## config.mk

```make
export PLATFORM = asap7
export DESIGN_NAME = seg7_scan
export DESIGN_NICKNAME = d
export VERILOG_FILES = /design/src/rtl/seg7_scan.sv
export SDC_FILE = /design/constraint.sdc
export NUM_CORES = 1
export LEC_CHECK = 0
export BUFFER_PORTS_ARGS = -buffer_cell BUFx2_ASAP7_75t_R
export CAP_MARGIN = 20
export CORE_MARGIN = 2.5
export CORE_UTILIZATION = 53
export CORNER = WC
export CTS_CLUSTER_SIZE = 20
export DETAILED_ROUTE_END_ITERATION = 8
export MAX_ROUTING_LAYER = M5
export PLACE_DENSITY_LB_ADDON = 0.05
export SETUP_SLACK_MARGIN = 30.0
export SLEW_MARGIN = 20
export SYNTH_ARGS = -nofsm -noshare
export SYNTH_HDL_FRONTEND = slang
export SYNTH_SLANG_ARGS = --single-unit
```

## constraint.sdc

```tcl
# times in ps, capacitances in fF
create_clock -name clock -period 610 [get_ports clock]
set_input_delay 91.5 -clock clock [delete_from_list [all_inputs] [get_ports clock]]
set_output_delay 91.5 -clock clock [all_outputs]
set_load 10 [all_outputs]
```

## src/rtl/seg7_scan.sv

```systemverilog
// rtl/seg7_scan.sv - 4-digit common-anode seven-segment scanner with blanking and decimal points
module seg7_scan #(
  parameter int DIV   = 50000,
  parameter int GUARD = 2
) (
  input  logic        clock,
  input  logic        reset,
  input  logic        enable,
  input  logic [15:0] value,
  input  logic        load,
  input  logic        blank_lz,
  input  logic [3:0]  dp_mask,
  output logic [3:0]  an,
  output logic [6:0]  seg,
  output logic        dp
);

  localparam int              PW      = (DIV > 1) ? $clog2(DIV) : 1;
  localparam logic [PW-1:0]   P_LAST  = PW'(DIV - 1);
  localparam logic [PW-1:0]   P_GUARD = PW'(GUARD);

  logic [15:0]   r_disp;
  logic [PW-1:0] r_presc;
  logic [1:0]    r_idx;
  logic [3:0]    r_an;
  logic [6:0]    r_seg;
  logic          r_dp;

  logic [3:0]    w_nib;
  logic [3:0]    w_zero_up;
  logic          w_lz_blank;
  logic          w_dark;
  logic [3:0]    w_an;
  logic [6:0]    w_seg;
  logic          w_dp;

  // Active-low hex glyph; bit 0 is segment a, bit 6 is segment g.
  function automatic logic [6:0] hex_glyph(input logic [3:0] n);
    logic [6:0] g;
    case (n)
      4'h0: g = 7'h40;
      4'h1: g = 7'h79;
      4'h2: g = 7'h24;
      4'h3: g = 7'h30;
      4'h4: g = 7'h19;
      4'h5: g = 7'h12;
      4'h6: g = 7'h02;
      4'h7: g = 7'h78;
      4'h8: g = 7'h00;
      4'h9: g = 7'h10;
      4'hA: g = 7'h08;
      4'hB: g = 7'h03;
      4'hC: g = 7'h46;
      4'hD: g = 7'h21;
      4'hE: g = 7'h06;
      default: g = 7'h0E;
    endcase
    return g;
  endfunction

  // Capture the display word; loading works even while scanning is paused.
  always_ff @(posedge clock or posedge reset) begin
    if (reset) begin
      r_disp <= 16'h0000;
    end else if (load) begin
      r_disp <= value;
    end
  end

  // Slot prescaler and digit index; both freeze while enable is low.
  always_ff @(posedge clock or posedge reset) begin
    if (reset) begin
      r_presc <= '0;
      r_idx   <= 2'd0;
    end else if (enable) begin
      if (r_presc == P_LAST) begin
        r_presc <= '0;
        r_idx   <= r_idx + 2'd1;
      end else begin
        r_presc <= r_presc + 1'b1;
      end
    end
  end

  // Select the nibble for the digit currently being scanned.
  always_comb begin
    w_nib = 4'h0;
    case (r_idx)
      2'd0: w_nib = r_disp[3:0];
      2'd1: w_nib = r_disp[7:4];
      2'd2: w_nib = r_disp[11:8];
      default: w_nib = r_disp[15:12];
    endcase
  end

  // w_zero_up[i] is set when nibbles i..3 are all zero; digit 0 never blanks.
  always_comb begin
    w_zero_up    = 4'b0000;
    w_zero_up[3] = (r_disp[15:12] == 4'h0);
    w_zero_up[2] = (r_disp[11:8] == 4'h0) && w_zero_up[3];
    w_zero_up[1] = (r_disp[7:4] == 4'h0) && w_zero_up[2];
    w_zero_up[0] = 1'b0;
    w_lz_blank   = blank_lz && w_zero_up[r_idx];
  end

  // Next output values: dark during guard, pause or leading-zero blanking.
  always_comb begin
    w_dark = !enable || (r_presc < P_GUARD) || w_lz_blank;
    w_an   = 4'b1111;
    w_seg  = 7'h7F;
    w_dp   = 1'b1;
    if (!w_dark) begin
      w_an  = ~(4'b0001 << r_idx);
      w_seg = hex_glyph(w_nib);
      w_dp  = ~dp_mask[r_idx];
    end
  end

  // Register the pin drivers so the display sees glitch-free levels.
  always_ff @(posedge clock or posedge reset) begin
    if (reset) begin
      r_an  <= 4'b1111;
      r_seg <= 7'h7F;
      r_dp  <= 1'b1;
    end else begin
      r_an  <= w_an;
      r_seg <= w_seg;
      r_dp  <= w_dp;
    end
  end

  assign an  = r_an;
  assign seg = r_seg;
  assign dp  = r_dp;

endmodule

```

## asap7_excerpts/config.mk

```make
# Some lines of asap7/config.mk
# The design's config.mk overrides what is set with ?=.
export DONT_USE_CELLS          = *x1p*_ASAP7* *xp*_ASAP7*
export DONT_USE_CELLS          += SDF* ICG*
export IO_PLACER_H             ?= M4
export IO_PLACER_V             ?= M5
export MIN_ROUTING_LAYER       ?= M2
export MIN_CLK_ROUTING_LAYER   ?= M4
export MAX_ROUTING_LAYER       ?= M7
```

## asap7_excerpts/tech.lef

```lef
# Some lines of asap7/lef/asap7_tech_1x_201209.lef
LAYER M1
  TYPE ROUTING ;
  DIRECTION VERTICAL ;
  PITCH 0.036 ;
  WIDTH 0.018 ;
END M1
LAYER M2
  TYPE ROUTING ;
  DIRECTION HORIZONTAL ;
  WIDTH 0.018 ;
  PITCH 0.045 0.036 ;
END M2
LAYER M3
  TYPE ROUTING ;
  DIRECTION VERTICAL ;
  PITCH 0.036 ;
  WIDTH 0.018 ;
END M3
LAYER M4
  TYPE ROUTING ;
  DIRECTION HORIZONTAL ;
  PITCH 0.048 ;
  WIDTH 0.024 ;
END M4
LAYER M5
  TYPE ROUTING ;
  DIRECTION VERTICAL ;
  PITCH 0.048 ;
  WIDTH 0.024 ;
END M5
LAYER M6
  TYPE ROUTING ;
  DIRECTION HORIZONTAL ;
  PITCH 0.064 ;
  WIDTH 0.032 ;
END M6
LAYER M7
  TYPE ROUTING ;
  DIRECTION VERTICAL ;
  PITCH 0.064 ;
  WIDTH 0.032 ;
  TYPE ROUTING ;
  DIRECTION VERTICAL ;
END M7
# Some lines of asap7/lef/asap7sc7p5t_28_R_1x_220121a.lef
SITE asap7sc7p5t
  CLASS CORE ;
  SIZE 0.054 BY 0.270 ;
END asap7sc7p5t
```

## asap7_excerpts/setRC.tcl

```tcl
# Some lines of asap7/setRC.tcl
# kohm/um and fF/um, for estimates until the routed wires are extracted.
set_layer_rc -layer M2 -resistance 4.62311E-02 -capacitance 1.84542E-01
set_layer_rc -layer M3 -resistance 3.63251E-02 -capacitance 1.53955E-01
set_layer_rc -layer M4 -resistance 2.03083E-02 -capacitance 1.89434E-01
set_layer_rc -layer M5 -resistance 1.93005E-02 -capacitance 1.71593E-01
set_layer_rc -layer M6 -resistance 1.18619E-02 -capacitance 1.76146E-01
set_layer_rc -layer M7 -resistance 1.25311E-02 -capacitance 1.47030E-01
set_wire_rc -signal -resistance 3.23151E-02 -capacitance 1.73323E-01
set_wire_rc -clock -resistance 5.13971E-02 -capacitance 1.44549E-01
```

## asap7_excerpts/cells.lib

```liberty
/* Excerpt of the cell library that the flow read, with its values unchanged. Cells: for some kinds
   of gate, the type with the most instances after synthesis of run 1. It also covers part of the
   worst setup path after synthesis of run 1. Some of that path's arcs have their delay table, with
   only the index points near the path's slews and loads. Where several tables fit an arc's edges,
   the slowest sets its delay; tables that set no delay on this path are left out. Further tables
   are examples, with their first few index points only. All files have the units and conditions of
   the first. Everything else is left out. */
/* asap7/lib/NLDM/asap7sc7p5t_INVBUF_RVT_SS_nldm_220122.lib.gz */
library (asap7sc7p5t_INVBUF_RVT_SS_nldm_211120) {
  delay_model : table_lookup;
  capacitive_load_unit (1,ff);
  leakage_power_unit : "1pW";
  time_unit : "1ps";
  voltage_unit : "1V";
  input_threshold_pct_fall : 50;
  input_threshold_pct_rise : 50;
  nom_temperature : 100;
  nom_voltage : 0.63;
  output_threshold_pct_fall : 50;
  output_threshold_pct_rise : 50;
  slew_lower_threshold_pct_fall : 10;
  slew_lower_threshold_pct_rise : 10;
  slew_upper_threshold_pct_fall : 90;
  slew_upper_threshold_pct_rise : 90;
  operating_conditions (PVT_0P63V_100C) {
    process : 1;
    temperature : 100;
    voltage : 0.63;
  }
  lu_table_template (delay_template_7x7_x1) {
    variable_1 : input_net_transition;
    variable_2 : total_output_net_capacitance;
  }
  cell (BUFx3_ASAP7_75t_R) {
    area : 0.08748;
    pin (Y) {
      direction : output;
      function : "A";
      max_capacitance : 92.16;
      timing () {
        related_pin : "A";
        timing_sense : positive_unate;
        timing_type : combinational;
        cell_fall (delay_template_7x7_x1) {
          index_1 ("20, 40, 80");
          index_2 ("2.88, 5.76");
          values ( \
            "33.4763, 39.1304", \
            "40.4033, 46.0787", \
            "51.3206, 57.2445" \
          );
        }
      }
    }
    pin (A) {
      direction : input;
      capacitance : 0.587707;
    }
  }
  cell (INVx1_ASAP7_75t_R) {
    area : 0.04374;
    leakage_power () {
      value : 707.158;
    }
    pin (Y) {
      direction : output;
      function : "!A";
      max_capacitance : 46.08;
    }
    pin (A) {
      direction : input;
      capacitance : 0.578766;
    }
  }
}
/* asap7/lib/NLDM/asap7sc7p5t_SEQ_RVT_SS_nldm_220123.lib */
library (asap7sc7p5t_SEQ_RVT_SS_nldm_220123) {
  lu_table_template (delay_template_7x7) {
    variable_1 : input_net_transition;
    variable_2 : total_output_net_capacitance;
  }
  power_lut_template (passive_power_template_7x1) {
    variable_1 : input_transition_time;
  }
  cell (DFFASRHQNx1_ASAP7_75t_R) {
    area : 0.37908;
    leakage_power () {
      value : 4004.39;
    }
    pin (QN) {
      direction : output;
      function : "IQN";
      max_capacitance : 46.08;
      timing () {
        related_pin : "CLK";
        timing_sense : non_unate;
        timing_type : rising_edge;
        cell_fall (delay_template_7x7) {
          index_1 ("5, 10, 20");
          index_2 ("1.44, 2.88, 5.76");
          values ( \
            "89.6984, 103.894, 124.444", \
            "91.5516, 105.75, 126.286", \
            "95.2297, 109.433, 129.978" \
          );
        }
      }
    }
    pin (CLK) {
      direction : input;
      capacitance : 0.433982;
      internal_power () {
        when : "(!D * !RESETN * !SETN * !QN)";
        rise_power (passive_power_template_7x1) {
          index_1 ("5, 10, 20");
          values ( \
            "0.212268, 0.210696, 0.208206" \
          );
        }
      }
    }
    pin (D) {
      direction : input;
      capacitance : 0.527811;
    }
    pin (RESETN) {
      direction : input;
      capacitance : 0.704025;
    }
    pin (SETN) {
      direction : input;
      capacitance : 1.02641;
    }
    ff (IQN,IQNN) {
      clear : "!SETN";
      clocked_on : "CLK";
      next_state : "!D";
      preset : "!RESETN";
    }
  }
}
/* asap7/lib/NLDM/asap7sc7p5t_SIMPLE_RVT_SS_nldm_211120.lib.gz */
library (asap7sc7p5t_SIMPLE_RVT_SS_nldm_211120) {
  lu_table_template (delay_template_7x7_x1) {
    variable_1 : input_net_transition;
    variable_2 : total_output_net_capacitance;
  }
  cell (NAND2x1_ASAP7_75t_R) {
    area : 0.08748;
    leakage_power () {
      value : 1019.9;
    }
    pin (Y) {
      direction : output;
      function : "(!A) + (!B)";
      max_capacitance : 46.08;
    }
    pin (A) {
      direction : input;
      capacitance : 0.924899;
    }
    pin (B) {
      direction : input;
      capacitance : 0.924444;
    }
  }
  cell (OR4x1_ASAP7_75t_R) {
    area : 0.10206;
    pin (Y) {
      direction : output;
      function : "(A) + (B) + (C) + (D)";
      max_capacitance : 46.08;
      timing () {
        related_pin : "D";
        timing_sense : positive_unate;
        timing_type : combinational;
        cell_fall (delay_template_7x7_x1) {
          index_1 ("10, 20, 40");
          index_2 ("0.72, 1.44");
          values ( \
            "57.9101, 64.2198", \
            "59.705, 66.0229", \
            "62.8918, 69.2171" \
          );
        }
      }
    }
    pin (A) {
      direction : input;
      capacitance : 0.553988;
    }
    pin (B) {
      direction : input;
      capacitance : 0.50988;
    }
    pin (C) {
      direction : input;
      capacitance : 0.505853;
    }
    pin (D) {
      direction : input;
      capacitance : 0.524946;
    }
  }
  cell (XOR2x2_ASAP7_75t_R) {
    area : 0.16038;
    pin (Y) {
      direction : output;
      function : "(A * !B) + (!A * B)";
      max_capacitance : 92.16;
      timing () {
        related_pin : "B";
        timing_sense : negative_unate;
        timing_type : combinational;
        when : "A";
        cell_rise (delay_template_7x7_x1) {
          index_1 ("10, 20, 40");
          index_2 ("1.44, 2.88");
          values ( \
            "49.7618, 55.7399", \
            "53.2917, 59.2748", \
            "59.9333, 65.8999" \
          );
        }
      }
    }
    pin (A) {
      direction : input;
      capacitance : 0.847255;
    }
    pin (B) {
      direction : input;
      capacitance : 0.901156;
    }
  }
}
```

The excerpt's cells in the synthesized netlist of run 1
Cells by type
  DFFASRHQNx1: number 46, area 17.438 µm²
  NAND2x1: number 26, area 2.274 µm²
  INVx1: number 22, area 0.962 µm²
  XOR2x2: number 8, area 1.283 µm²
  OR4x1: number 7, area 0.714 µm²
  BUFx3: number 2, area 0.175 µm²
  other types (22): number 121, area 13.253 µm²
  total: number 232, area 36.100 µm²

Worst setup path after synthesis of run 1, arc by arc
OpenSTA, ideal clock, no wires.
Launch
  path type: flip-flop to flip-flop
  launch clock arrival: 0.0 ps
Arc by arc
  DFFASRHQNx1: pins CLK -> QN, edge in and out rise -> fall, input slew 0.0 ps, output load 2.63 fF, arc delay 99.6 ps
  OR2x2: pins A -> Y, edge in and out fall -> fall, input slew 57.5 ps, output load 1.51 fF, arc delay 48.0 ps
  OR5x1: pins E -> Y, edge in and out fall -> fall, input slew 18.9 ps, output load 0.59 fF, arc delay 72.2 ps
  BUFx3: pins A -> Y, edge in and out fall -> fall, input slew 25.1 ps, output load 4.80 fF, arc delay 39.0 ps
  OR4x1: pins D -> Y, edge in and out fall -> fall, input slew 23.5 ps, output load 0.52 fF, arc delay 58.5 ps
  OR4x1: pins D -> Y, edge in and out fall -> fall, input slew 21.4 ps, output load 0.89 fF, arc delay 61.5 ps
  XOR2x2: pins B -> Y, edge in and out fall -> rise, input slew 25.1 ps, output load 0.53 fF, arc delay 51.2 ps
End of the path
  arrival: 430.0 ps
  data required time: 575.7 ps
  setup slack: 145.8 ps

==> flow_summary.json, run 1 <==
{
  "status": "finished clean",
  "critPathSlowestCell": "DFFASRHQNx1",
  "max-clock-path-buffers": 2,
  "cts_inserted_buffers": 5,
  "async_flop_share": 1.00,
  "worstPathMaxFanout": 13,
  "antenna_cells": 0,
  "synthCells": 232,
  "clk_pin_slew_ps": 61,
  "cts_htree_levels": 2,
  "pin_count": 37,
  "wl_m2_microns": 262,
  "critPathTopFamily": "compound AO/OA/AOI/OAI gates",
  "routed_wl_microns": 611,
  "synth.top_cells.by_count": "DFFASRHQNx1 (46), NAND2x1 (26), INVx1 (22), OA21x2 (15), OR3x1 (13)",
  "p_leak_nw": 348,
  "ant_nets": 0,
  "holdBufCountCts": 0,
  "fp-row-count": 29,
  "timing.fmax_mhz": 2040,
  "ys_warn_count": 1,
  "fin_nets": 339,
  "initial_core_util": 0.562,
  "cpPeakStageDelay_ps": 162,
  "cts_tree": "done",
  "first_global_vias": 2105,
  "tightest_slew_ps": 191,
  "crit_chain": "INVx2 -> AOI211x1 -> OA211x2 -> OA211x2 -> OR4x1",
  "end_kind": "register",
  "grtUsageTotal": 0.0549,
  "yosysMostFrequentCell": "DFFASRHQNx1",
  "fin_crit_sh": 0.804,
  "die_height_microns": 13.3,
  "wl_m4_microns": 76,
  "synth.area.top_cells": "DFFASRHQNx1 (48%), NAND2x1 (6.3%), AO211x2 (4.5%)",
  "cp.arrival_ps": 569,
  "vdd_drop_max_uv": 1130,
  "tns_ps": 0,
  "synth.distinct_cells": 28,
  "max_slew_margin": 0.402,
  "drive_above_1_share": 0.349,
  "critPathRequiredTime_ps": 688,
  "stdcell_count": 373,
  "hpwl_microns": 486,
  "period_needed_ps": 491,
  "rsz0062_at_grt": "false",
  "m3_wirelength_microns": 257,
  "wl_per_cell_microns": 1.64,
  "synthFlopType": "DFFASRHQNx1",
  "grt_remaining_overflow": 0,
  "final-max-slew-violation-count": 0,
  "power_uw": 182,
  "grt_max_degree": 31,
  "critPathBufInv": 1,
  "dr.max_layer_used": "M5",
  "cts_num_sinks": 46,
  "synth_top_area_frac": 0.483,
  "clock_latency_ps": 84,
  "p_per_area_nw_per_um2": 4250,
  "post_cts_resized": 0,
  "io_buffers": 36,
  "syn_area_sq_um": 36.1,
  "vias_per_cell": 6.20,
  "cts_setup_buffers": 0,
  "post_synth.cell_area_avg_sq_um": 0.156,
  "crit_top_cell": "OA211x2",
  "hold_path.class": "in -> reg",
  "dieArea_sq_um": 176,
  "timing.max_cap.violations": 0,
  "critPathKind": "reg -> reg",
  "hold_viol_final": 0,
  "die_w_microns": 13.3,
  "drc": 0,
  "cts_root_buf": "BUFx2",
  "yosysTopAreaCell": "DFFASRHQNx1",
  "coreArea_sq_um": 64.3,
  "place_inst": 365,
  "routed-via-count": 2312,
  "ys_seq_elements": 46,
  "gp_congestion": 0.610,
  "fin_skew_ps": 9.99,
  "hold_ws_ps": 25.4,
  "drt_iter0_drc": 89,
  "grt_first_pass_wirelength_microns": 1000,
  "syn_to_final_growth_pct": 18.5,
  "yosysSeqAreaShare": 0.483,
  "setup-violations-final": 0,
  "drt-pass1-iter-count": 4,
  "setup.worst_path.start_class": "register"
}
==> cells in the final DEF (no fill, tap or decap), types with 8 or more instances in the layout <==
cell | synthesis | layout
AND2x2 | 12 | 12
AND3x1 | 11 | 11
AND4x1 | 8 | 8
BUFx2 | 7 | 44
DFFASRHQNx1 | 46 | 46
INVx1 | 22 | 20
NAND2x1 | 26 | 26
OA211x2 | 8 | 8
OA21x2 | 15 | 15
OR3x1 | 13 | 13
TIEHIx1 | 1 | 46
XOR2x2 | 8 | 8
==> metal layers <==
metal | GRT usage | up-vias
M1 | - | 928
M2 | 0.0999 | 1257
M3 | 0.0703 | 114
M4 | 0.0256 | 13
M5 | 0.0123 | 0
M6 | - | 0
M7 | - | -
==> worst paths after layout <==
check,startpoint,end,slack [ps],depth (start not counted)
setup / recovery,r_idx[0]$_DFFE_PP0P_,seg[0]$_DFF_PP1_,119,5
setup reg to reg,r_idx[0]$_DFFE_PP0P_,seg[0]$_DFF_PP1_,119,5
hold / removal,value[9],r_disp[9]$_DFFE_PP0P_,25,2
min in group asynchronous,reset,r_presc[3]$_DFFE_PP0P_,37,2
hold reg to reg,r_disp[1]$_DFFE_PP0P_,r_disp[1]$_DFFE_PP0P_,97,2
max in group asynchronous,reset,r_disp[4]$_DFFE_PP0P_,399,3
==> worst register-to-register path: stages, from the launching register on <==
cell and delay (ps):
DFFASRHQNx1 162, INVx2 76, AOI211x1 73, OA211x2 63, OA211x2 53, OR4x1 59
==> per-stage QoR <==
stage / instance area (sq um) / setup WS, ps / util
3_5_place_dp: 41.9 / 128 / 0.653
5_1_grt: 42.8 / 99.6 / 0.665
6_report: 42.8 / 119 / 0.665
4_1_cts: 42.8 / 115 / 0.665
2_1_floorplan: 38.1 / 146 / -
3_3_place_gp: 41.9 / 132 / 0.653
==> cell type report <==
cell class / count / area, sq um
timing repair buffer: 39 / 2.84
multi-input combinational: 153 / 16.9
sequential: 46 / 17.4
tie: 46 / 2.01
clock buffer: 7 / 0.714
fill: 375 / 21.5
clock inverter: 1 / 0.102
tap: 58 / 1.69
inverter: 23 / 1.05
==> kinds of logic (layout without fill, tap and decap cells) <==
family | Yosys count | after routing | synth area share
compound gates | 51 | 51 | 0.189
xor+xnor | 11 | 11 | 0.0489
fa+ha+maj | 1 | 1 | 0.00363
buf+inv | 32 | 70 | 0.0473
flops | 46 | 46 | 0.483
other cells | 1 | 46 | 0.00121
simple gates | 90 | 90 | 0.227
==> sequential cells by signal, indices dropped and copies added, names as in the netlist <==
signal	cells
an	4
dp	1
r_disp	16
r_idx	2
r_presc	16
seg	7
==> power by group <==
part	leakage, nW	switching, mW	internal [mW]	total (mW)
Clock	13.1	0.0219	0.0161	0.0380
Combinational	217	0.0263	0.0267	0.0532
Sequential	119	0.0143	0.0762	0.0906
Power figures use the tool's default switching activity.
==> inputs of run 2 (changes only) <==
ABC_AREA = 1   (was default)
clock period = 472 ps   (was 610 ps; I/O delays follow)
==> run 2 against run 1 <==
Compared with the run above:
- global-route usage increased by 0.26 points
- via count rose by 15%
- highest routed layer unchanged
- setup slack got worse by 78 ps
- worst hold slack lost 19 ps
- sequential share of layout area down 5.5 points
==> flow_summary.json, run 2 <==
{
  "max_slew_margin": 0.373,
  "ys_warn_count": 1,
  "io_buffers": 36,
  "power_uw": 245,
  "coreArea_sq_um": 72.8,
  "clk_pin_slew_ps": 63,
  "final-max-slew-violation-count": 0,
  "wl_m2_microns": 312,
  "drt_iter0_drc": 87,
  "timing.fmax_mhz": 2320,
  "cts_tree": "done",
  "synthCells": 299,
  "cpPeakStageDelay_ps": 114,
  "die_height_microns": 13.7,
  "synth.area.top_cells": "DFFASRHQNx1 (43%), NOR2x1 (10%), NAND2x1 (5.8%)",
  "fill_cells": 416,
  "vias_per_cell": 5.58,
  "hpwl_microns": 567,
  "drc": 0,
  "grt_first_pass_wirelength_microns": 1120,
  "tightest_slew_ps": 201,
  "status": "finished clean",
  "tns_ps": 0,
  "routed_wl_microns": 693,
  "setup-violations-final": 0,
  "initial_core_util": 0.557,
  "first_global_vias": 2386,
  "crit_chain": "BUFx3 -> INVx3 -> AND3x1 -> INVx1 -> AOI21x1 -> NOR2x1 -> OR3x1 -> NAND2x2",
  "rsz0062_at_grt": "true",
  "die_w_microns": 13.7,
  "hold_viol_final": 0,
  "worstPathMaxFanout": 6,
  "final_util": 0.680,
  "p_per_area_nw_per_um2": 4960,
  "yosysSeqAreaShare": 0.430,
  "final_cell_mix": "BUFx2 (70), NOR2x1 (48), DFFASRHQNx1 (46), TIEHIx1 (46), INVx1 (44)",
  "syn_to_final_growth_pct": 22.0,
  "gp_congestion": 0.594,
  "critPathKind": "reg -> reg",
  "grt_remaining_overflow": 0,
  "routed-via-count": 2657,
  "fin_skew_ps": 10.3,
  "p_leak_nw": 464,
  "cts_num_sinks": 46,
  "fin_area_sq_um": 49.5,
  "critPathSlowestCell": "DFFASRHQNx1",
  "dieArea_sq_um": 189,
  "yosysMostFrequentCell": "NOR2x1",
  "synth.distinct_cells": 27,
  "vdd_drop_max_uv": 1550,
  "ant_nets": 0,
  "synth.top_cells.by_count": "NOR2x1 (48), DFFASRHQNx1 (46), INVx1 (46), NAND2x1 (27), AO21x1 (26)",
  "grtUsageTotal": 0.0575,
  "antenna_cells": 0,
  "drt-pass1-iter-count": 4,
  "yosysTopAreaCell": "DFFASRHQNx1",
  "clock_latency_ps": 83,
  "pin_count": 37,
  "dr.max_layer_used": "M5",
  "wl_m4_microns": 70,
  "ys_seq_elements": 46,
  "fp-row-count": 31,
  "critPathRequiredTime_ps": 526,
  "dpl_worst_slack_ps": 22.0,
  "m3_wirelength_microns": 295,
  "cp.arrival_ps": 485,
  "synthFlopType": "DFFASRHQNx1",
  "synth_top_area_frac": 0.430,
  "max-clock-path-buffers": 2,
  "syn_area_sq_um": 40.5,
  "timing.max_cap.violations": 0,
  "cts_root_buf": "BUFx2",
  "cts_inserted_buffers": 5,
  "end_kind": "register",
  "hold_path.class": "in -> reg",
  "period_needed_ps": 431,
  "setup_slack_ps": 41.3,
  "post_synth.cell_area_avg_sq_um": 0.136,
  "mostFrequentLayoutCell": "BUFx2",
  "setup.worst_path.start_class": "register",
  "wl_per_cell_microns": 1.46,
  "drive_above_1_share": 0.283,
  "place_area_sq_um": 46.9,
  "fin_crit_sh": 0.912,
  "grt_max_degree": 33,
  "async_flop_share": 1.00,
  "fin_nets": 438,
  "cts_htree_levels": 2
}
-- run 2: stage by stage --
step / std cells / hold WS, ps
final: 476 / 6.75
after global routing: 476 / 0.757
after CTS: 454 / 1.98
after detailed placement: 443 / 89.4
after global placement: 441 / 106
after floorplan: 344 / 80.7
-- run 2: power breakdown --
group / switching [mW] / internal [mW] / total (mW)
clock: 0.0278 / 0.0125 / 0.0402
combinational: 0.0481 / 0.0394 / 0.0879
sequential: 0.0194 / 0.0977 / 0.117
total: 0.0953 / 0.150 / 0.245
-- run 2: cell families after synthesis --
family | synth area share
and+or+nand+nor | 0.282
AOI/OAI and AO/OA | 0.170
buffers and inverters | 0.0820
DFF | 0.430
xor gates and xnor gates | 0.0356
other | 0.00108
-- run 2: area by class of cell --
class	instances	area (sq um)	area share
inverters	52	2.46	0.0498
clock buffers	7	0.510	0.0103
tie cells	46	2.01	0.0407
multi-input cells	193	19.7	0.399
repair buffers	69	5.41	0.109
well taps	62	1.81	0.0366
clock inverters	1	0.0729	0.00147
flip-flops and latches	46	17.4	0.353
-- run 2: worst paths after layout --
path	from	endpoint	slack (ps)	depth (start not counted)
setup reg to reg	r_idx[0]$_DFFE_PP0P_	seg[5]$_DFF_PP1_	41	8
hold reg to reg	r_disp[0]$_DFFE_PP0P_	r_disp[0]$_DFFE_PP0P_	108	2
hold / removal	value[10]	r_disp[10]$_DFFE_PP0P_	7	2
setup / recovery	r_idx[0]$_DFFE_PP0P_	seg[5]$_DFF_PP1_	41	8
min in group asynchronous	reset	r_presc[2]$_DFFE_PP0P_	12	3
max in group asynchronous	reset	seg[2]$_DFF_PP1_	309	5
-- run 2: routing by layer --
metal	global-route usage	vias up
M7	-	-
M3	0.0732	105
M2	0.108	1422
M4	0.0245	14
M1	-	1116
M5	0.0122	0
M6	-	0
-- run 2: worst max-delay path, delay by kind of cell, from the launching register on --
family                 cells  cell delay, ps
buffers and inverters      3              75
DFF                        1             114
AOI/OAI and AO/OA          1              53
and+or+nand+nor            4             159
-- run 2: what timing repair did --
action / in CTS / in global routing
endpoints found under the setup margin: 4 / 5
hold endpoints to repair: 7 / 15
gates resized for setup: 0 / 4
setup buffers: 2 / 7
hold buffers: 1 / 15
pin swaps: 0 / 5
==> inputs of run 3 (changes only) <==
BUFFER_PORTS_ARGS = -buffer_cell BUFx4_ASAP7_75t_R   (was -buffer_cell BUFx2_ASAP7_75t_R)
CTS_CLUSTER_DIAMETER = 20   (was default)
==> run 3 against run 2 <==
Compared with the run above:
- first-iteration DRC count increased by 21%
- global-route usage increased by 0.15 points
- count of clock-buffer cells in the layout unchanged
- maximum frequency is 0.37% higher
- combinational power is 7.5% higher
- routed wire length down 0.72%
- die area did not move
- non-clock buffer count is 15 lower
- clock power fell by 1%
==> flow_summary.json, run 3 (synthesized netlist as in run 2, its figures left out) <==
{
  "die_height_microns": 13.7,
  "pin_count": 37,
  "min_to": "r_disp[6]$_DFFE_PP0P_",
  "hold_path.class": "in -> reg",
  "critPathTopFamily": "simple AND/OR/NAND/NOR gates",
  "reg2reg_slack_ps": 43,
  "cpPeakStageDelay_ps": 103,
  "hold_path_depth": 2,
  "grt_max_degree": 33,
  "initial_core_util": 0.557,
  "fin_skew_ps": 10.5,
  "wl_per_cell_microns": 1.49,
  "fin_nets": 423,
  "p_per_area_nw_per_um2": 5090,
  "setup.worst_path.start_class": "register",
  "first_global_vias": 2468,
  "power_uw": 251,
  "antenna_cells": 0,
  "timing.fmax_mhz": 2330,
  "syn_to_final_growth_pct": 21.4,
  "critPathSlowestCell": "DFFASRHQNx1",
  "final-max-slew-violation-count": 0,
  "grt_remaining_overflow": 0,
  "die_w_microns": 13.7,
  "tns_ps": 0,
  "critPathRequiredTime_ps": 527,
  "cts_num_sinks": 46,
  "hpwl_microns": 564,
  "grt_first_pass_wirelength_microns": 1160,
  "fp-row-count": 31,
  "worstHoldStart": "value[6]",
  "clk_pin_slew_ps": 62,
  "timing.max_cap.violations": 0,
  "critPathKind": "reg -> reg",
  "rsz0062_at_grt": "false",
  "r2r_start": "r_idx[1]$_DFFE_PP0P_",
  "drt-pass1-iter-count": 2,
  "mostFrequentLayoutCell": "NOR2x1",
  "vias_per_cell": 5.60,
  "routed_wl_microns": 688,
  "routed-via-count": 2580,
  "tightest_slew_ps": 218,
  "clock_latency_ps": 84,
  "coreArea_sq_um": 72.8,
  "cts_htree_levels": 2,
  "io_buffers": 36,
  "crit_top_cell": "NAND2x2",
  "max-clock-path-buffers": 2,
  "worstPathMaxFanout": 11,
  "cts_tree": "done",
  "cts_root_buf": "BUFx2",
  "cts_inserted_buffers": 5,
  "dieArea_sq_um": 189,
  "gp_congestion": 0.601,
  "max_slew_margin": 0.320,
  "grtUsageTotal": 0.0590,
  "final_cell_mix": "NOR2x1 (48), DFFASRHQNx1 (46), TIEHIx1 (46)",
  "crit_chain": "BUFx4f -> NAND2x2 -> INVx6 -> AOI22x1 -> AND2x2 -> INVx2 -> AOI21x1 -> NAND2x1 -> NAND2x2",
  "critPathBufInv": 3,
  "drc": 0,
  "cp.arrival_ps": 484,
  "p_leak_nw": 470,
  "fin_crit_sh": 0.909,
  "hold_viol_final": 0,
  "status": "finished clean",
  "drive_above_1_share": 0.258,
  "period_needed_ps": 429,
  "ff2ff_path_depth": 9,
  "drt_iter0_drc": 105,
  "setup-violations-final": 0,
  "ant_nets": 0,
  "vdd_drop_max_uv": 1510,
  "cp_num_cells": 9,
  "rr_endpoint": "seg[3]$_DFF_PP1_",
  "end_kind": "register"
}
[run 3: cell count changes in the layout (fill, tap and decap cells not counted), sizes merged]
cell / delta
BUF: -15
[run 3: area by class of cell]
class | instances | area, sq um
timing repair buffer | 54 | 5.13
tie | 46 | 2.01
multi-input combinational | 193 | 19.8
inverter | 52 | 2.45
sequential | 46 | 17.4
fill | 434 | 23.5
clock buffer | 7 | 0.510
clock inverter | 1 | 0.0729
tap | 62 | 1.81
[run 3: per-stage QoR]
stage	hold WS [ps]	cells	setup WS, ps	util	cell area, sq um
2_1_floorplan	80.7	344	55.9	-	42.5
3_3_place_gp	108	439	47.1	0.652	47.5
3_5_place_dp	112	439	38.1	0.652	47.5
4_1_cts	14.2	450	33.3	0.663	48.3
5_1_grt	10.2	461	28.4	0.677	49.2
6_report	16.8	461	42.9	0.677	49.2
[run 3: report_power, final]
group          switching [mW]  leakage [nW]  internal (mW)
Clock                  0.0273          7.66         0.0125
Sequential             0.0184           118         0.0977
Combinational          0.0506           344         0.0435
Total                  0.0964           470          0.154
[run 3: worst max-delay path by stage]
stage	start	end	slack (ps)
2_1_floorplan	r_idx[1]$_DFFE_PP0P_	seg[5]$_DFF_PP1_	56
3_3_place_gp	r_idx[0]$_DFFE_PP0P_	seg[5]$_DFF_PP1_	47
3_5_place_dp	r_idx[1]$_DFFE_PP0P_	seg[5]$_DFF_PP1_	38
4_1_cts	r_idx[0]$_DFFE_PP0P_	seg[5]$_DFF_PP1_	33
5_1_grt	r_idx[1]$_DFFE_PP0P_	seg[3]$_DFF_PP1_	28
6_report	r_idx[1]$_DFFE_PP0P_	seg[3]$_DFF_PP1_	43
[run 3: metal layers]
layer | global-route usage | up-vias | wire [microns] | part of all wire
M1 | - | 1086 | - | -
M2 | 0.114 | 1387 | 319 | 0.46
M3 | 0.0759 | 95 | 282 | 0.41
M4 | 0.0225 | 12 | 69 | 0.10
M5 | 0.0107 | 0 | 17 | 0.025
M6 | - | 0 | 0 | 0
M7 | - | - | 0 | 0
[run 3: repair_timing]
action	in CTS	in global routing
pin swaps	1	5
gates resized for setup	0	5
hold buffers	0	0
setup buffers	3	11
endpoints found under the setup margin	1	7
[run 3: worst register-to-register path: stages, from the launching register on]
cell and delay [ps]:
DFFASRHQNx1 103, BUFx4f 52, NAND2x2 43, INVx6 25, AOI22x1 25, AND2x2 42, INVx2 28, AOI21x1 36
NAND2x1 27, NAND2x2 21
